`src/rtl/muldiv_pkg.sv`:
```
// Shared definitions for the sequential HI/LO multiply/divide unit:
// op encodings, FSM states and the two's-complement helper.
package muldiv_pkg;

  localparam logic [1:0] OP_MULTU = 2'b00;
  localparam logic [1:0] OP_MULT  = 2'b01;
  localparam logic [1:0] OP_DIVU  = 2'b10;
  localparam logic [1:0] OP_DIV   = 2'b11;

  // Widest vector neg2c handles; callers zero-extend and truncate back.
  localparam int NEG_MAX_W = 128;

  typedef enum logic [1:0] {
    IDLE,
    CALC,
    FIX
  } state_t;

  function automatic logic [NEG_MAX_W-1:0] neg2c(input logic [NEG_MAX_W-1:0] x);
    return ~x + 1'b1;
  endfunction

endpackage

```
`src/rtl/muldiv_negate.sv`:
```
// Conditional two's-complement negate, used for operand magnitudes and
// for sign-correcting the product, quotient and remainder.
module muldiv_negate
  import muldiv_pkg::*;
#(
  parameter int WIDTH = 32
) (
  input  logic             neg,
  input  logic [WIDTH-1:0] x,
  output logic [WIDTH-1:0] y
);

  assign y = neg ? WIDTH'(neg2c(NEG_MAX_W'(x))) : x;

endmodule

```
`src/rtl/muldiv_seq.sv`:
```
// Multi-cycle HI/LO multiply/divide: shift-add multiply and restoring
// divide on magnitudes, one bit per clock, with start/busy/done handshake.
module muldiv_seq
  import muldiv_pkg::*;
#(
  parameter  int WIDTH = 32,
  localparam int CNT_W = $clog2(WIDTH) + 1
) (
  input  logic             clk,
  input  logic             rst,
  input  logic             start,
  input  logic [1:0]       op,
  input  logic [WIDTH-1:0] da,
  input  logic [WIDTH-1:0] db,
  input  logic             mthi,
  input  logic             mtlo,
  output logic             busy,
  output logic             done,
  output logic             dbz,
  output logic [WIDTH-1:0] hi,
  output logic [WIDTH-1:0] lo
);

  state_t               state;
  logic [CNT_W-1:0]     cnt;
  logic [1:0]           op_r;
  logic                 sa, sb, zdiv;
  logic [WIDTH-1:0]     ma, mb, ra;
  logic [2*WIDTH-1:0]   acc, acc_next;
  logic [WIDTH-1:0]     abs_a, abs_b;
  logic [2*WIDTH-1:0]   prod_fix;
  logic [WIDTH-1:0]     quo_fix, rem_fix;
  logic [WIDTH:0]       add_sum, sub_diff;

  muldiv_negate #(.WIDTH(WIDTH)) u_abs_a (
    .neg(op[0] & da[WIDTH-1]), .x(da), .y(abs_a));
  muldiv_negate #(.WIDTH(WIDTH)) u_abs_b (
    .neg(op[0] & db[WIDTH-1]), .x(db), .y(abs_b));

  muldiv_negate #(.WIDTH(2*WIDTH)) u_fix_prod (
    .neg((op_r == OP_MULT) & (sa ^ sb)), .x(acc), .y(prod_fix));
  muldiv_negate #(.WIDTH(WIDTH)) u_fix_quo (
    .neg((op_r == OP_DIV) & (sa ^ sb)), .x(acc[WIDTH-1:0]), .y(quo_fix));
  muldiv_negate #(.WIDTH(WIDTH)) u_fix_rem (
    .neg((op_r == OP_DIV) & sa), .x(acc[2*WIDTH-1:WIDTH]), .y(rem_fix));

  // Multiply: acc = {partial, multiplier}; divide: acc = {remainder, dividend/quotient}.
  always_comb begin
    add_sum  = {1'b0, acc[2*WIDTH-1:WIDTH]} + {1'b0, (acc[0] ? ma : '0)};
    sub_diff = acc[2*WIDTH-1:WIDTH-1] - {1'b0, mb};
    acc_next = acc;
    if (op_r[1]) begin
      if (sub_diff[WIDTH])
        acc_next = {acc[2*WIDTH-2:0], 1'b0};
      else
        acc_next = {sub_diff[WIDTH-1:0], acc[WIDTH-2:0], 1'b1};
    end else begin
      acc_next = {add_sum, acc[WIDTH-1:1]};
    end
  end

  // Datapath registers: loaded at start, iterated during CALC.
  always_ff @(posedge clk) begin
    if (state == IDLE && start) begin
      op_r <= op;
      sa   <= op[0] & da[WIDTH-1];
      sb   <= op[0] & db[WIDTH-1];
      ma   <= abs_a;
      mb   <= abs_b;
      ra   <= da;
      zdiv <= op[1] & (db == '0);
      acc  <= {{WIDTH{1'b0}}, (op[1] ? abs_a : abs_b)};
    end else if (state == CALC) begin
      acc  <= acc_next;
    end
  end

  // Control FSM and architectural HI/LO.
  always_ff @(posedge clk) begin
    if (rst) begin
      state <= IDLE;
      cnt   <= '0;
      busy  <= 1'b0;
      done  <= 1'b0;
      dbz   <= 1'b0;
      hi    <= '0;
      lo    <= '0;
    end else begin
      done <= 1'b0;
      case (state)
        IDLE: begin
          if (start) begin
            state <= CALC;
            cnt   <= CNT_W'(WIDTH - 1);
            busy  <= 1'b1;
            dbz   <= 1'b0;
          end else begin
            if (mthi) hi <= da;
            if (mtlo) lo <= da;
          end
        end
        CALC: begin
          cnt <= cnt - 1'b1;
          if (cnt == '0) state <= FIX;
        end
        FIX: begin
          if (zdiv) begin
            hi  <= ra;
            lo  <= '1;
            dbz <= 1'b1;
          end else if (op_r[1]) begin
            hi <= rem_fix;
            lo <= quo_fix;
          end else begin
            {hi, lo} <= prod_fix;
          end
          done  <= 1'b1;
          busy  <= 1'b0;
          state <= IDLE;
        end
        default: state <= IDLE;
      endcase
    end
  end

endmodule

```
`config.mk`:
```
export PLATFORM = ihp-sg13g2
export DESIGN_NAME = muldiv_seq
export DESIGN_NICKNAME = d
export VERILOG_FILES = /design/src/rtl/muldiv_pkg.sv /design/src/rtl/muldiv_negate.sv /design/src/rtl/muldiv_seq.sv
export SDC_FILE = /design/constraint.sdc
export NUM_CORES = 1
export LEC_CHECK = 0
export BUFFER_PORTS_ARGS = -buffer_cell sg13g2_buf_2
export CORE_MARGIN = 25
export CORE_UTILIZATION = 38
export CTS_CLUSTER_DIAMETER = 150
export CTS_CLUSTER_SIZE = 5
export DETAILED_ROUTE_END_ITERATION = 6
export HOLD_SLACK_MARGIN = 0.12
export SLEW_MARGIN = 10
export SYNTH_ARGS = -nofsm -noshare
export SYNTH_HDL_FRONTEND = slang
export SYNTH_HIERARCHICAL = 1
export SYNTH_SLANG_ARGS = --single-unit
```
`constraint.sdc`:
```
create_clock -name clk -period 6.2 [get_ports clk]
set_clock_uncertainty 0.1 [all_clocks]
set_input_delay 0.31 -clock clk [delete_from_list [all_inputs] [get_ports clk]]
set_output_delay 0.31 -clock clk [all_outputs]
set_load 0.02 [all_outputs]
```
`ihp-sg13g2_excerpts/config.mk`:
```
# Excerpt of ihp-sg13g2/config.mk
# A value set with ?= is a default, which the design's own settings replace.
export DONT_USE_CELLS += \
sg13g2_lgcp_1 \
sg13g2_sighold \
sg13g2_slgcp_1 \
sg13g2_dfrbp_2
export IO_PLACER_V ?= Metal2
export IO_PLACER_H ?= Metal3
export MIN_ROUTING_LAYER    ?= Metal2
export MAX_ROUTING_LAYER    ?= Metal5
```
`ihp-sg13g2_excerpts/tech.lef`:
```
# Excerpt of ihp-sg13g2/lef/sg13g2_tech.lef
LAYER Metal2
  TYPE ROUTING ;
  DIRECTION VERTICAL ;
  PITCH 0.48 ;
  WIDTH 0.20 ;
END Metal2
LAYER Metal3
  TYPE ROUTING ;
  DIRECTION HORIZONTAL ;
  PITCH 0.42 ;
  WIDTH 0.20 ;
END Metal3
LAYER Metal4
  TYPE ROUTING ;
  DIRECTION VERTICAL ;
  PITCH 0.48 ;
  WIDTH 0.20 ;
END Metal4
LAYER Metal5
  TYPE ROUTING ;
  DIRECTION HORIZONTAL ;
  PITCH 0.42 ;
  WIDTH 0.20 ;
END Metal5
# Excerpt of ihp-sg13g2/lef/sg13g2_stdcell.lef
SITE CoreSite
  CLASS CORE ;
  SIZE 0.48 BY 3.78 ;
END CoreSite
```
`ihp-sg13g2_excerpts/setRC.tcl`:
```
# Excerpt of ihp-sg13g2/setRC.tcl
# Resistance in kohm and capacitance in pF, per um of wire. Final timing uses extracted values instead.
set_layer_rc -layer Metal2 -resistance 2.53519E-03 -capacitance 1.69121E-04
set_layer_rc -layer Metal3 -resistance 1.54329E-03 -capacitance 1.82832E-04
set_layer_rc -layer Metal4 -resistance 6.31424E-04 -capacitance 1.66454E-04
set_layer_rc -layer Metal5 -resistance 6.84051E-04 -capacitance 8.57431E-05
set_wire_rc -signal -resistance 2.07259E-03 -capacitance 1.73072E-04
set_wire_rc -clock -resistance 2.48603E-03 -capacitance 1.44812E-04
```
`ihp-sg13g2_excerpts/cells.lib`:
```
/* Parts of the Liberty data used for synthesis and timing (excerpt, values as in the source).
   Cells: for some kinds of gate, the type with the most instances after synthesis of the first run.
   Some cells of the worst setup path after layout of the first run are included. Some of that
   path's arcs have their delay table, with only the index points near the path's slews and loads.
   Of an arc's conditions, only those that set its delay on the path are kept. Everything else is
   left out. */
/* ihp-sg13g2/lib/sg13g2_stdcell_typ_1p20V_25C.lib */
library (sg13g2_stdcell_typ_1p20V_25C) {
  delay_model : table_lookup;
  capacitive_load_unit (1,pf);
  leakage_power_unit : "1pW";
  time_unit : "1ns";
  voltage_unit : "1V";
  input_threshold_pct_fall : 50;
  input_threshold_pct_rise : 50;
  nom_temperature : 25;
  nom_voltage : 1.2;
  output_threshold_pct_fall : 50;
  output_threshold_pct_rise : 50;
  slew_lower_threshold_pct_fall : 20;
  slew_lower_threshold_pct_rise : 20;
  slew_upper_threshold_pct_fall : 80;
  slew_upper_threshold_pct_rise : 80;
  operating_conditions (sg13g2_stdcell_typ_1p20V_25C) {
    process : 1;
    temperature : 25;
    voltage : 1.2;
  }
  lu_table_template (TIMING_DELAY_7x7ds1) {
    variable_1 : input_net_transition;
    variable_2 : total_output_net_capacitance;
  }
  cell (sg13g2_a221oi_1) {
    area : 14.5152;
    pin (Y) {
      direction : "output";
      function : "!((A1*A2)+(B1*B2)+C1)";
      timing () {
        related_pin : "A2";
        timing_sense : negative_unate;
        timing_type : combinational;
        when : "(A1 * B1 * !B2 * !C1)";
        cell_rise (TIMING_DELAY_7x7ds1) {
          index_1 ("0.0186, 0.0966");
          index_2 ("0.001, 0.0234");
          values ( \
            "0.118621, 0.318279", \
            "0.148888, 0.349803" \
          );
        }
      }
    }
    pin (A1) {
      direction : "input";
      capacitance : 0.00296655;
      rise_capacitance : 0.00294125;
      fall_capacitance : 0.00299185;
    }
    pin (A2) {
      direction : "input";
      capacitance : 0.00300247;
      rise_capacitance : 0.00305076;
      fall_capacitance : 0.00295419;
    }
    pin (B1) {
      direction : "input";
      capacitance : 0.00292453;
      rise_capacitance : 0.00291621;
      fall_capacitance : 0.00293285;
    }
    pin (B2) {
      direction : "input";
      capacitance : 0.00302059;
      rise_capacitance : 0.00308525;
      fall_capacitance : 0.00295594;
    }
    pin (C1) {
      direction : "input";
      capacitance : 0.0028559;
      rise_capacitance : 0.00293337;
      fall_capacitance : 0.00277843;
    }
  }
  cell (sg13g2_buf_1) {
    area : 7.2576;
    cell_leakage_power : 110.317;
    pin (X) {
      direction : "output";
      function : "A";
      timing () {
        related_pin : "A";
        timing_sense : positive_unate;
        timing_type : combinational;
        cell_fall (TIMING_DELAY_7x7ds1) {
          index_1 ("0.0186, 0.0966, 0.174, 0.3294, 0.6408");
          index_2 ("0.039, 0.0648, 0.108");
          values ( \
            "0.142774, 0.200168, 0.296146", \
            "0.177085, 0.234525, 0.330515", \
            "0.198522, 0.256115, 0.352066", \
            "0.229552, 0.287209, 0.383192", \
            "0.27227, 0.32979, 0.425438" \
          );
        }
      }
    }
    pin (A) {
      direction : "input";
      capacitance : 0.00226339;
      rise_capacitance : 0.00229273;
      fall_capacitance : 0.00223405;
    }
  }
  cell (sg13g2_dfrbpq_1) {
    area : 48.9888;
    cell_leakage_power : 510.516;
    pin (Q) {
      direction : "output";
      function : "IQ";
    }
    pin (CLK) {
      direction : "input";
      capacitance : 0.00276968;
      rise_capacitance : 0.00296935;
      fall_capacitance : 0.00253673;
    }
    pin (D) {
      direction : "input";
      capacitance : 0.00141962;
      rise_capacitance : 0.00140953;
      fall_capacitance : 0.00142972;
    }
    pin (RESET_B) {
      direction : "input";
      capacitance : 0.00508666;
      rise_capacitance : 0.00509659;
      fall_capacitance : 0.00507838;
    }
    ff (IQ,IQN) {
      clear : "RESET_B'";
      clocked_on : "CLK";
      next_state : "D";
    }
  }
  cell (sg13g2_nand2_1) {
    area : 7.2576;
    cell_leakage_power : 81.2456;
    pin (Y) {
      direction : "output";
      function : "!(A*B)";
    }
    pin (A) {
      direction : "input";
      capacitance : 0.00288593;
      rise_capacitance : 0.00292764;
      fall_capacitance : 0.00284422;
    }
    pin (B) {
      direction : "input";
      capacitance : 0.00297812;
      rise_capacitance : 0.00309603;
      fall_capacitance : 0.0028602;
    }
  }
  cell (sg13g2_nand4_1) {
    area : 10.8864;
    pin (Y) {
      direction : "output";
      function : "!(A*B*C*D)";
      timing () {
        related_pin : "A";
        timing_sense : negative_unate;
        timing_type : combinational;
        cell_rise (TIMING_DELAY_7x7ds1) {
          index_1 ("0.0186, 0.0966, 0.174");
          index_2 ("0.0234, 0.039, 0.0648");
          values ( \
            "0.0907524, 0.133989, 0.205571", \
            "0.133998, 0.17854, 0.250373", \
            "0.168484, 0.217994, 0.292364" \
          );
        }
      }
    }
    pin (A) {
      direction : "input";
      capacitance : 0.00287103;
      rise_capacitance : 0.00290247;
      fall_capacitance : 0.00283958;
    }
    pin (B) {
      direction : "input";
      capacitance : 0.00301034;
      rise_capacitance : 0.00310698;
      fall_capacitance : 0.00291369;
    }
    pin (C) {
      direction : "input";
      capacitance : 0.00302907;
      rise_capacitance : 0.00313842;
      fall_capacitance : 0.00291972;
    }
    pin (D) {
      direction : "input";
      capacitance : 0.00299934;
      rise_capacitance : 0.00312127;
      fall_capacitance : 0.00287742;
    }
  }
  cell (sg13g2_nor4_1) {
    area : 10.8864;
    pin (Y) {
      direction : "output";
      function : "!(A+B+C+D)";
      timing () {
        related_pin : "C";
        timing_sense : negative_unate;
        timing_type : combinational;
        cell_fall (TIMING_DELAY_7x7ds1) {
          index_1 ("0.0966, 0.174, 0.3294, 0.6408");
          index_2 ("0.001, 0.0234");
          values ( \
            "0.0591846, 0.127837", \
            "0.0762581, 0.164032", \
            "0.0988753, 0.218884", \
            "0.128001, 0.298578" \
          );
        }
      }
    }
    pin (A) {
      direction : "input";
      capacitance : 0.00298675;
      rise_capacitance : 0.0029524;
      fall_capacitance : 0.00302109;
    }
    pin (B) {
      direction : "input";
      capacitance : 0.003003;
      rise_capacitance : 0.00299387;
      fall_capacitance : 0.00301212;
    }
    pin (C) {
      direction : "input";
      capacitance : 0.00297233;
      rise_capacitance : 0.00298617;
      fall_capacitance : 0.00295848;
    }
    pin (D) {
      direction : "input";
      capacitance : 0.00283259;
      rise_capacitance : 0.00292446;
      fall_capacitance : 0.00274073;
    }
  }
  cell (sg13g2_o21ai_1) {
    area : 9.072;
    cell_leakage_power : 126.64;
    pin (Y) {
      direction : "output";
      function : "!((A1+A2)*B1)";
    }
    pin (A1) {
      direction : "input";
      capacitance : 0.00337155;
      rise_capacitance : 0.00346418;
      fall_capacitance : 0.00327892;
    }
    pin (A2) {
      direction : "input";
      capacitance : 0.0033406;
      rise_capacitance : 0.00352754;
      fall_capacitance : 0.00315366;
    }
    pin (B1) {
      direction : "input";
      capacitance : 0.00320963;
      rise_capacitance : 0.00329962;
      fall_capacitance : 0.00311964;
    }
  }
  cell (sg13g2_xnor2_1) {
    area : 14.5152;
    cell_leakage_power : 194.767;
    pin (Y) {
      direction : "output";
      function : "!(A^B)";
    }
    pin (A) {
      direction : "input";
      capacitance : 0.00562179;
      rise_capacitance : 0.00565498;
      fall_capacitance : 0.0055886;
    }
    pin (B) {
      direction : "input";
      capacitance : 0.00508831;
      rise_capacitance : 0.00510961;
      fall_capacitance : 0.00506701;
    }
  }
}
```
; After elaboration in Yosys (flattened, before gate mapping)
; Cells that the tools add are included.
[totals]
regBits = 240
latchBits = 0
ramBits = 0
romBits = 0
input_bits = 71
out_inout_bits = 67
word_cells = 91
mem_count = 0
[classes]
addsub = 8
mul = 0
n_div = 0
magnitude_cmp = 0
n_eq_ne = 10
shifts = 0
muxes = 32
n_bitwise = 12
reduce_logical = 13
[ops]
columns = operator, count
row1 = 32-bit two-way mux, 16
row2 = 64-bit two-way mux, 3
row3 = 32-bit by 1-bit adder with 32-bit output (second input constant), 4
row4 = 32-bit inverter, 4
row5 = 32-bit case mux with 2 select lines, 2
row6 = 64-bit by 1-bit adder with 64-bit output (second input constant), 1
row7 = 64-bit inverter, 1
row8 = 32-bit by 32-bit adder with 33-bit output, 1
row9 = 33-bit by 32-bit subtractor with 33-bit output, 1
row10 = 32-bit logical NOT, 1
row11 = 6-bit case mux with 2 select lines, 1
row12 = 2-bit != test (second input constant), 5
row13 = 3-bit AND reduction, 3
row14 = 1-bit AND, 6
row15 = 6-bit logical NOT, 1
row16 = 6-bit two-way mux, 1
row17 = 2-bit AND reduction, 3
row18 = 2-bit nonzero test, 3
row19 = 6-bit by 1-bit subtractor with 6-bit output (second input constant), 1
row20 = 2-bit by 1-bit equality test with 1-bit output (second input constant), 2
row21 = 2-bit equality test (second input constant), 2
row22 = 1-bit two-way mux, 4
row23 = 2-bit two-way mux, 2
row24 = 1-bit case mux with 2 select lines, 2
row25 = other kinds (5), 5

; Logic depth before layout (Yosys ltp)
; Gate-level depths: netlist of the first run.
[logic_depth]
depth_word = 6
ltp_mapped = 22

; Modules after synthesis
; The synthesis of the first run kept the hierarchy.
[modules_own_cells]
columns = module, n_inst, cells_per_inst, area_each_um2
row1 = muldiv_seq, 1, 2176, 30650.5
row2 = muldiv_negate at u_abs_a ..., 4, 98, 1103.2
row3 = muldiv_negate at u_fix_prod, 1, 228, 2534.7

; Worst setup path before layout of the first run
; No wires, ideal clock.
[synth_timing]
path_kind = reg2reg
startpoint = reg acc[37]
endpoint = reg acc[56]
setup_time_ns = 0.126
arrival_time_ns = 2.488
setup_slack_ns = 3.486
stages_incl_launch_ff = 22
n_path_buf = 7
synth_period_minus_slack_ns = 2.714
path_cell_list = dfrbpq_1 > buf_16 > nor2b_2 > buf_8 > or4_1 > buf_4 > nor4_1 > nor4_2 > o21ai_1 > a221oi_1 > o21ai_1 > nand4_1 > buf_8 > a21o_1 > buf_4 > nand3_1 > buf_8 > nand3_1 > buf_4 > nor3_2 > mux2_1 > a21oi_1
[synth_via]
elab_chain_cells = 3
[synth_rtl]
columns = item, line
row1 = start: declaration, muldiv_seq.sv:29  ; logic [2*WIDTH-1:0] acc, acc_next;
row2 = start signal: assignment, muldiv_seq.sv:72  ; acc <= {{WIDTH{1'b0}}, (op[1] ? abs_a : abs_b)};
row3 = start signal: assignment, muldiv_seq.sv:74  ; acc <= acc_next;
row4 = 33-bit by 32-bit subtractor with 33-bit output, muldiv_seq.sv:50  ; sub_diff = acc[2*WIDTH-1:WIDTH-1] - {1'b0, mb};
row5 = 64-bit two-way mux, muldiv_seq.sv:53  ; if (sub_diff[WIDTH])
row6 = 64-bit two-way mux (*), muldiv_seq.sv:52  ; if (op_r[1]) begin
; Every way passes the cells marked *; elsewhere a longest branch is shown, timed or not.
; A chain may end at the register's enable or synchronous reset.

; Worst setup path after layout of the first run
[layout_timing]
startpoint = reg acc[31]
endpoint = reg acc[0]
[layout_via]
elab_chain_cells = 5
[layout_rtl]
columns = item, line
row1 = 33-bit by 32-bit subtractor with 33-bit output, muldiv_seq.sv:50
row2 = 64-bit two-way mux, muldiv_seq.sv:53
row3 = 64-bit two-way mux, muldiv_seq.sv:52
row4 = 32-bit two-way mux, muldiv_seq.sv:73  ; end else if (state == CALC) begin
row5 = 32-bit two-way mux, muldiv_seq.sv:64  ; if (state == IDLE && start) begin
; Every way passes these cells. The select of a mux whose other input is x is not followed.

; Cells and area after synthesis of the first run, for the excerpt's cell types
[synth_cells_by_type]
columns = lib_cell, count, area_um2
row1 = o21ai_1, 351, 3184.3
row2 = nand2_1, 334, 2424.0
row3 = xnor2_1, 261, 3788.5
row4 = dfrbpq_1, 240, 11757.3
row5 = buf_1, 227, 1647.5
row6 = a221oi_1, 86, 1248.3
row7 = nand4_1, 29, 315.7
row8 = nor4_1, 28, 304.8
row9 = types not in the excerpt (32), 1240, 12927.5
row10 = total, 2796, 37597.9

; Slew, load and delay along the final worst setup path of the first run
; With extracted wires. A load is pins plus wire; the timer also models wire resistance, so a delay can differ from the table's value at that load.
[layout_launch]
path_kind = reg2reg
launch_clk_at_ns = 0.2812
[layout_path_arcs]
columns = lib_cell, pins, edge_in_out, wire_delay_in_ns, input_transition_ns, load_pF, arc_delay_ns
row1 = dfrbpq_1, CLK -> Q, rise -> fall, 0.0000, 0.0216, 0.0065, 0.1692
row2 = buf_1, A -> X, fall -> fall, 0.0000, 0.0292, 0.0772, 0.2293
row3 = nand2b_2, A_N -> Y, fall -> fall, 0.0006, 0.2425, 0.0076, 0.1809
row4 = a221oi_1, B2 -> Y, fall -> rise, 0.0000, 0.0510, 0.0148, 0.2430
row5 = nor4_1, C -> Y, rise -> fall, 0.0002, 0.2433, 0.0076, 0.1162
row6 = nor4_2, B -> Y, fall -> rise, 0.0001, 0.0768, 0.0160, 0.2152
row7 = o21ai_1, A1 -> Y, rise -> fall, 0.0003, 0.1900, 0.0228, 0.2080
row8 = a221oi_1, B2 -> Y, fall -> rise, 0.0007, 0.1630, 0.0136, 0.2706
row9 = o21ai_1, A1 -> Y, rise -> fall, 0.0002, 0.2342, 0.0042, 0.1165
row10 = nand4_1, A -> Y, fall -> rise, 0.0000, 0.0686, 0.0251, 0.1230
row11 = a21oi_2, A2 -> Y, rise -> fall, 0.0005, 0.1257, 0.0164, 0.1130
row12 = o21ai_1, A2 -> Y, fall -> rise, 0.0002, 0.0992, 0.0257, 0.2686
row13 = nand3_1, B -> Y, rise -> fall, 0.0003, 0.2777, 0.0320, 0.3454
row14 = buf_1, A -> X, fall -> fall, 0.0006, 0.3072, 0.0872, 0.3292
row15 = nor2_2, B -> Y, fall -> rise, 0.0031, 0.2735, 0.0037, 0.0857
row16 = a21oi_1, B1 -> Y, rise -> fall, 0.0000, 0.0721, 0.0036, 0.0453
row17 = a221oi_1, A2 -> Y, fall -> rise, 0.0000, 0.0714, 0.0024, 0.1518
[layout_capture]
arrival_time_ns = 3.4988
required_ns = 6.2405
setup_slack_ns = 2.7417

==> results_dict.tcl, run 1 <==
set metrics [dict create \
    end_kind "flop" \
    post_synth_num_cell_types 40 \
    timing.fmax_ghz 0.289 \
    drc 0 \
    metal3WireLength_um 48700 \
    first_global_vias 20339 \
    cts-root-buf "buf_16" \
    gp_congestion 0.541 \
    clk_latency_ns 0.29 \
    status "complete, no violations" \
    fin_crit_ns 3.46 \
    power_leakage_nw 3580 \
    cp_max_fo 8 \
    vias 20544 \
    gr-total-overflow 0 \
    diodes 0 \
    drv_fanout 0 \
    syn_to_final_growth_pct 14.6 \
    yosys-top-cells-area "dfrbpq_1 (31%), xnor2_1 (10%), o21ai_1 (8.5%)" \
    io_buffers 137 \
    die_h_um 365 \
    final_common_cell "o21ai_1" \
    grt-busiest-layer "Metal2" \
    wl_per_cell_um 30.5 \
    rows 82 \
    start_util_pct 38.6 \
    firstDrtPassIters 5 \
    drt-initial-drc-count 1313 \
    hold_buffers 13 \
    yosysTopAreaCell "dfrbpq_1" \
    die_x_um 365 \
    nWellTaps 0 \
    hold_ws_ns 0.185 \
    cp_data_required_time_ns 6.24 \
    finalNetCount 3322 \
    die_area_um2 133000 \
    drive_gt1_share_pct 7.42 \
    powerDensity_nw_per_um2 178 \
    min_period_over_period_pct 55.8 \
    synth-warning-count 8 \
    tritoncts "done" \
    crit_arrival_ns 3.50 \
    ir_drop_mv 11.8 \
    final_cell_mix "o21ai_1 (351), nand2_1 (334), buf_1 (279)" \
    cts_max_path_buffers 3 \
    syn_area_um2 37600 \
    avgSynthCellArea_um2 13.4 \
    wl_metal2_um 46100 \
    synth_top_flop_cell "dfrbpq_1" \
    h-tree-depth 3 \
    use_metal3_pct 17.1 \
    multi_input_area_um2 23000 \
    grt_max_degree 9 \
    wl_metal4_um 4200 \
    use_metal4_pct 0.250 \
    path_clk_slew_ns 0.02 \
    via_per_inst 6.32 \
    hold_viol 0 \
    worstSetupPathType "flop to flop" \
    finalNonFillerCells 3249 \
    setup_violations 0 \
    cts_buffers 57 \
    core_area_um2 97300 \
    grt_setup_unrepaired "no" \
    synth_top_cell_area_share_pct 31.3 \
    fill_cells 6094 \
    hold_path_class "input port to flop" \
    worst_pin_slew_ns 0.827 \
    ys_ff_latch 240 \
    clock-sinks 240 \
    placed_cells 3178 \
    dpl.hpwl_um 81600 \
    crit_path_start_kind "flop" \
    ant_nets 0 \
    max_slew_margin_pct 67.0 \
    wirelength_um 99100 \
    cts-resized-gates 0 \
    postCtsSetupBuffers 0 \
    netlist_instances 2796 \
    slew_violations 0 \
    fin_setup_tns_ns 0 \
    grt_pass1_wl_um 146000 \
    antenna_found_initial 0 \
    use_metal2_pct 21.0 \
    grt_usage_pct 9.48 \
    maxCapViolCount 0 \
    seq_area_frac_synth_pct 31.3 \
    io_pins 138 \
    final-seq-area_um2 11800 \
]
power by group:
part	total (mW)	switching, mW	internal (mW)
registers	2.76	0.240	2.52
clock network	1.92	0.586	1.33
logic	2.98	1.80	1.18
total	7.66	2.62	5.03
cells by family after synthesis:
| kind of cell | share of synthesized area [%] |
|---|---|
| AND/OR/NAND/NOR | 26.1 |
| AO/OA/AOI/OAI | 18.4 |
| buffers and inverters | 7.54 |
| XOR/XNOR | 11.2 |
| multiplexers | 5.40 |
| other | 0.0193 |
| flip-flops | 31.3 |
cell type report:
class                      count  area share (%)
multi-input combinational   2192            53.4
sequential                   240            27.3
timing repair buffer         433            8.18
clock buffer                  57            6.00
tie                          240            4.04
inverter                      87            1.10
synth_stat cells (75+ instances only):
library cell,instances
buf_1,227
nand2b_1,114
a221oi_1,86
nor2_1,180
nand2_1,334
dfrbpq_1,240
or2_1,82
o21ai_1,351
a21oi_1,169
inv_1,87
xnor2_1,261
nor3_1,75
mux2_1,112
critical path, stage by stage, from the launching register on:
cell and delay, ns:
dfrbpq_1 0.17, buf_1 0.23, nand2b_2 0.18, a221oi_1 0.24, nor4_1 0.12, nor4_2 0.22, o21ai_1 0.21, a221oi_1 0.27
o21ai_1 0.12, nand4_1 0.12, a21oi_2 0.11, o21ai_1 0.27, nand3_1 0.35, buf_1 0.33, nor2_2 0.09, a21oi_1 0.05
a221oi_1 0.15
flip-flops by register name (all words and copies together) (netlist names), 2 cells and up:
signal and cells:
state 2, ma 32, acc 64, op_r 2, hi 32, lo 32, ra 32, cnt 6
mb 32
final timing paths:
kind | cells past startpoint | endpoint | start | slack, ns
max | 16 | acc[0] | acc[31] | 2.74
max reg2reg | 16 | acc[0] | acc[31] | 2.74
min | 2 | ra[20] | da[20] | 0.18
min reg2reg | 2 | lo[5] | lo[5] | 0.20
metal layers:
metal	up-vias	share of wire (%)
Metal5	-	0.063
Metal2	9568	47
Metal1	10415	-
Metal3	550	49
Metal4	11	4.2
stage by stage:
step	utilization, %	worst slack [ns]	instance area [um2]	power [mW]
after floorplan	-	3.49	39300	4.97
after global placement	41.4	2.89	40300	5.66
after detailed placement	41.4	2.74	40300	5.67
after CTS	44.3	2.74	43100	7.60
after global routing	44.3	2.39	43100	8.04
final	44.3	2.74	43100	7.66
Power figures use the tool's default switching activity.
==> run 2: changes to the inputs <==
Clock period 6.2 ns to 3.5 ns, I/O delays scaled along.
==> run 2 against run 1 <==
  * Global-route usage hardly changed
  * Sequential power increased by 78%
  * Count of clock-buffer cells in the layout unchanged
  * Utilization up 0.48 points
  * Die area did not move
  * Total power up 78%
  * Wire length grew 1.0%
  * Largest power group unchanged
==> results_dict.tcl, run 2 (same netlist as run 1, synthesis figures left out) <==
set metrics [dict create \
    fin_ws_ns 0.358 \
    tritoncts "done" \
    cts_buffers 57 \
    die_h_um 365 \
    status "complete, no violations" \
    drc 0 \
    drive_gt1_share_pct 7.35 \
    max_slew_margin_pct 68.3 \
    powerDensity_nw_per_um2 312 \
    crit_path_start_kind "flop" \
    regMostFlops "acc" \
    clk_latency_ns 0.28 \
    dpl.hpwl_um 81800 \
    core_area_um2 97300 \
    post-place-ws_ns 0.397 \
    cp_data_required_time_ns 3.53 \
    grt_setup_unrepaired "no" \
    grt_max_degree 9 \
    cts-resized-gates 0 \
    wl_per_cell_um 30.5 \
    worst_pin_slew_ns 0.795 \
    ant_nets 0 \
    maxCapViolCount 0 \
    antenna_found_initial 0 \
    hold_path_class "input port to flop" \
    fin_setup_tns_ns 0 \
    clock-sinks 240 \
    grt_pass1_wl_um 146000 \
    syn_to_final_growth_pct 15.8 \
    die_area_um2 133000 \
    via_per_inst 6.29 \
    power_mw 13.6 \
    cp_max_fo 8 \
    final_cell_area_um2 43600 \
    final_cell_mix "o21ai_1 (351), nand2_1 (334), buf_1 (281)" \
    drt-initial-drc-count 1363 \
    postCtsSetupBuffers 0 \
    largest_reg_flops 64 \
    io_buffers 137 \
    hold_viol 0 \
    end_kind "flop" \
    cts-root-buf "buf_16" \
    ir_drop_mv 7.49 \
    io_pins 138 \
    drv_fanout 0 \
    fin_crit_ns 3.14 \
    start_util_pct 38.6 \
    finalNetCount 3352 \
    worstSetupPathType "flop to flop" \
    cts_max_path_buffers 3 \
    path_clk_slew_ns 0.02 \
    gr-total-overflow 0 \
    multi_input_area_um2 23000 \
    timing.fmax_ghz 0.318 \
    firstDrtPassIters 6 \
    fill_cells 6038 \
    first_global_vias 20250 \
    vias 20640 \
    slew_violations 0 \
    min_period_over_period_pct 89.8 \
    h-tree-depth 3 \
    nWellTaps 0 \
    placed_cell_area_um2 40300 \
    wirelength_um 100000 \
    die_x_um 365 \
    gp_congestion 0.541 \
    hold_ws_ns 0.170 \
    grt_usage_pct 9.52 \
    final_common_cell "o21ai_1" \
    rows 82 \
    crit_arrival_ns 3.17 \
    setup_violations 0 \
    diodes 0 \
    final-seq-area_um2 11800 \
    power_leakage_nw 3570 \
]
==> run 2: changes by cell type in the layout (fill, tap and decap cells not counted), sizes merged <==
cell         previous run  this run
dlygate4sd3            14        42
buf                   476       478
==> run 2: layer usage <==
layer	GRT usage (%)	routed length, um
Metal2	21.4	46900
Metal3	16.9	48600
Metal4	0.174	4510
Metal5	0	97
==> run 2: what timing repair did <==
item	4_1_cts	5_1_grt
setup endpoints to repair	0	0
endpoints found under the hold margin	90	0
hold buffers	42	0
==> run 2: cell type report <==
class	count	share of cell area, %
Clock buffer	57	5.94
Sequential cell	240	27.0
Timing Repair Buffer	463	9.17
Inverter	87	1.09
Tie cell	240	4.00
Multi-Input combinational cell	2192	52.8
==> run 2: path summary, 6_finish.rpt <==
path         startpoint        to  slack, ns  cells after the start
max             acc[37]    acc[0]       0.36                     16
min               db[8]     mb[8]       0.17                      3
max reg2reg     acc[37]    acc[0]       0.36                     16
min reg2reg      cnt[5]  state[1]       0.19                      1
==> run 2: critical path, cell delays in order (launching register included) <==
cell and delay [ns]:
dfrbpq_1 0.24, nor2b_2 0.14, or4_1 0.25, nor4_1 0.20, nor4_2 0.10, o21ai_1 0.23
a221oi_1 0.19, o21ai_1 0.12, nand4_1 0.28, a21o_1 0.21, nand3_1 0.16, nand3_1 0.09
buf_1 0.18, buf_2 0.21, nor2_2 0.07, a21oi_1 0.04, a221oi_1 0.17
==> run 2: per-stage QoR <==
| stage | std cells | utilization (%) |
|---|---|---|
| global route | 3279 | 44.8 |
| detailed placement | 3180 | 41.4 |
| finish | 3279 | 44.8 |
| floorplan | 3035 | - |
| global placement | 3180 | 41.4 |
| CTS | 3279 | 44.8 |
==> run 2: power breakdown <==
| part | internal, mW | total [mW] | switching, mW |
|---|---|---|---|
| Combinational | 2.11 | 5.28 | 3.17 |
| Clock | 2.36 | 3.41 | 1.04 |
| Sequential | 4.46 | 4.91 | 0.452 |
| Total | 8.93 | 13.6 | 4.67 |
==> run 3: changes to the inputs <==
Settings changed: RECOVER_POWER from default to 50.
==> run 3 against run 2 <==
  * Total power is 0.19% lower
  * Register-to-register slack hardly changed
  * Final area is 0.32% lower
  * Count of clock-buffer cells in the layout stayed put
  * Worst hold slack worse by 0.0031 ns
  * Cell count stayed put
  * Worst setup slack better by 0.00089 ns
  * First-iteration DRC count is 0.95% higher
  * Global-route usage stayed put
  * Critical endpoint unchanged
  * Sequential power hardly changed
==> results_dict.tcl, run 3 (same netlist as run 1, synthesis figures left out) <==
set metrics [dict create \
    status "complete, no violations" \
    slew_violations 0 \
    finalNetCount 3352 \
    final_common_cell "buf_1" \
    rows 82 \
    use_metal3_pct 16.9 \
    use_metal4_pct 0.174 \
    grt_pass1_wl_um 146000 \
    timing.fmax_ghz 0.318 \
    crit_path_max_incr_delay_ns 0.28 \
    power_leakage_nw 3560 \
    h-tree-depth 3 \
    fin_crit_ns 3.14 \
    wl_per_cell_um 30.5 \
    max_slew_margin_pct 69.6 \
    drive_gt1_share_pct 5.09 \
    drc 0 \
    clock-sinks 240 \
    cpLargestDelayFamily "simple AND/OR/NAND/NOR gates" \
    dpl.hpwl_um 81800 \
    die_h_um 365 \
    io_buffers 137 \
    via_per_inst 6.30 \
    ir_drop_mv 7.48 \
    worstSetupPathType "flop to flop" \
    final_cell_mix "buf_1 (354), o21ai_1 (351), nand2_1 (334)" \
    die_x_um 365 \
    regMostFlops "acc" \
    wirelength_um 100000 \
    largest_reg_flops 64 \
    fin_setup_tns_ns 0 \
    power_mw 13.6 \
    path_clk_slew_ns 0.02 \
    drt-initial-drc-count 1376 \
    grt_max_degree 9 \
    cp_data_required_time_ns 3.53 \
    crit_arrival_ns 3.17 \
    maxCapViolCount 0 \
    gr-total-overflow 0 \
    grt_setup_unrepaired "no" \
    cts_max_path_buffers 3 \
    cp_max_fo 8 \
    worst_pin_slew_ns 0.762 \
    end_kind "flop" \
    cts-root-buf "buf_16" \
    final_cell_area_um2 43400 \
    hold_ws_ns 0.167 \
    postCtsSetupBuffers 0 \
    grt_usage_pct 9.52 \
    die_area_um2 133000 \
    setup_violations 0 \
    min_period_over_period_pct 89.8 \
    nWellTaps 0 \
    clk_latency_ns 0.28 \
    drv_fanout 0 \
    antenna_found_initial 0 \
    grt-busiest-layer "Metal2" \
    crit_chain "nor2b_2 > or4_1 > nor4_1 > nor4_2 > o21ai_1 > a221oi_1 > o21ai_1 > nand4_1 > a21o_1 > nand3_1 > nand3_1 > buf_1 > buf_2 > nor2_2 > a21oi_1 > a221oi_1" \
    powerDensity_nw_per_um2 313 \
    multi_input_area_um2 23000 \
    ant_nets 0 \
    io_pins 138 \
    syn_to_final_growth_pct 15.5 \
    hold_path_class "input port to flop" \
    crit_path_start_kind "flop" \
    firstDrtPassIters 5 \
    hold_viol 0 \
    cts-resized-gates 0 \
    use_metal2_pct 21.4 \
    placed_cell_area_um2 40300 \
    fill_cells 6089 \
    diodes 0 \
    final-seq-area_um2 11800 \
    critPathSlowestCell "nand4_1" \
    first_global_vias 20250 \
    crit_buf_inv 2 \
    core_area_um2 97300 \
    cts_buffers 57 \
    start_util_pct 38.6 \
    gp_congestion 0.541 \
    tritoncts "done" \
    vias 20658 \
]
run 3: cell type report:
| class | count | share of cell area (%) |
|---|---|---|
| Timing Repair Buffer | 463 | 8.90 |
| Tie cell | 240 | 4.01 |
| Inverter | 87 | 1.09 |
| Multi-Input combinational cell | 2192 | 53.0 |
| Clock buffer | 57 | 5.96 |
| Sequential cell | 240 | 27.1 |
run 3: path summary, 6_finish.rpt:
check | start | to | slack [ns] | cells after the start
max | acc[37] | acc[0] | 0.36 | 16
min | db[8] | mb[8] | 0.17 | 3
max reg2reg | acc[37] | acc[0] | 0.36 | 16
min reg2reg | cnt[5] | state[1] | 0.19 | 1
run 3: repair_timing:
action / CTS / global route
hold endpoints to repair: 90 / 0
endpoints found under the setup margin: 0 / 0
hold buffers: 42 / 0
run 3: power breakdown:
group / internal (mW) / switching (mW)
clock network: 2.36 / 1.04
logic: 2.09 / 3.16
registers: 4.46 / 0.451
run 3: worst reg2reg max path, stage delays in order, from the launching register on:
cell	delay, ns
dfrbpq_1	0.24
nor2b_2	0.14
or4_1	0.25
nor4_1	0.20
nor4_2	0.10
o21ai_1	0.23
a221oi_1	0.19
o21ai_1	0.12
nand4_1	0.28
a21o_1	0.21
nand3_1	0.15
nand3_1	0.09
buf_1	0.18
buf_2	0.22
nor2_2	0.08
a21oi_1	0.04
a221oi_1	0.17
run 3: routing by layer:
layer / vias to the layer above / routed length (um)
Metal2: 9592 / 46800
Metal5: - / 176
Metal1: 10476 / -
Metal3: 573 / 48500
Metal4: 17 / 4560
run 3: through the flow:
step	setup slack (ns)	util (%)	std cells
6_report	0.359	44.6	3279
5_1_grt	0.117	44.6	3279
4_1_cts	0.377	44.8	3279
3_5_place_dp	0.397	41.4	3180
3_3_place_gp	0.432	41.4	3180
2_1_floorplan	0.786	-	3035
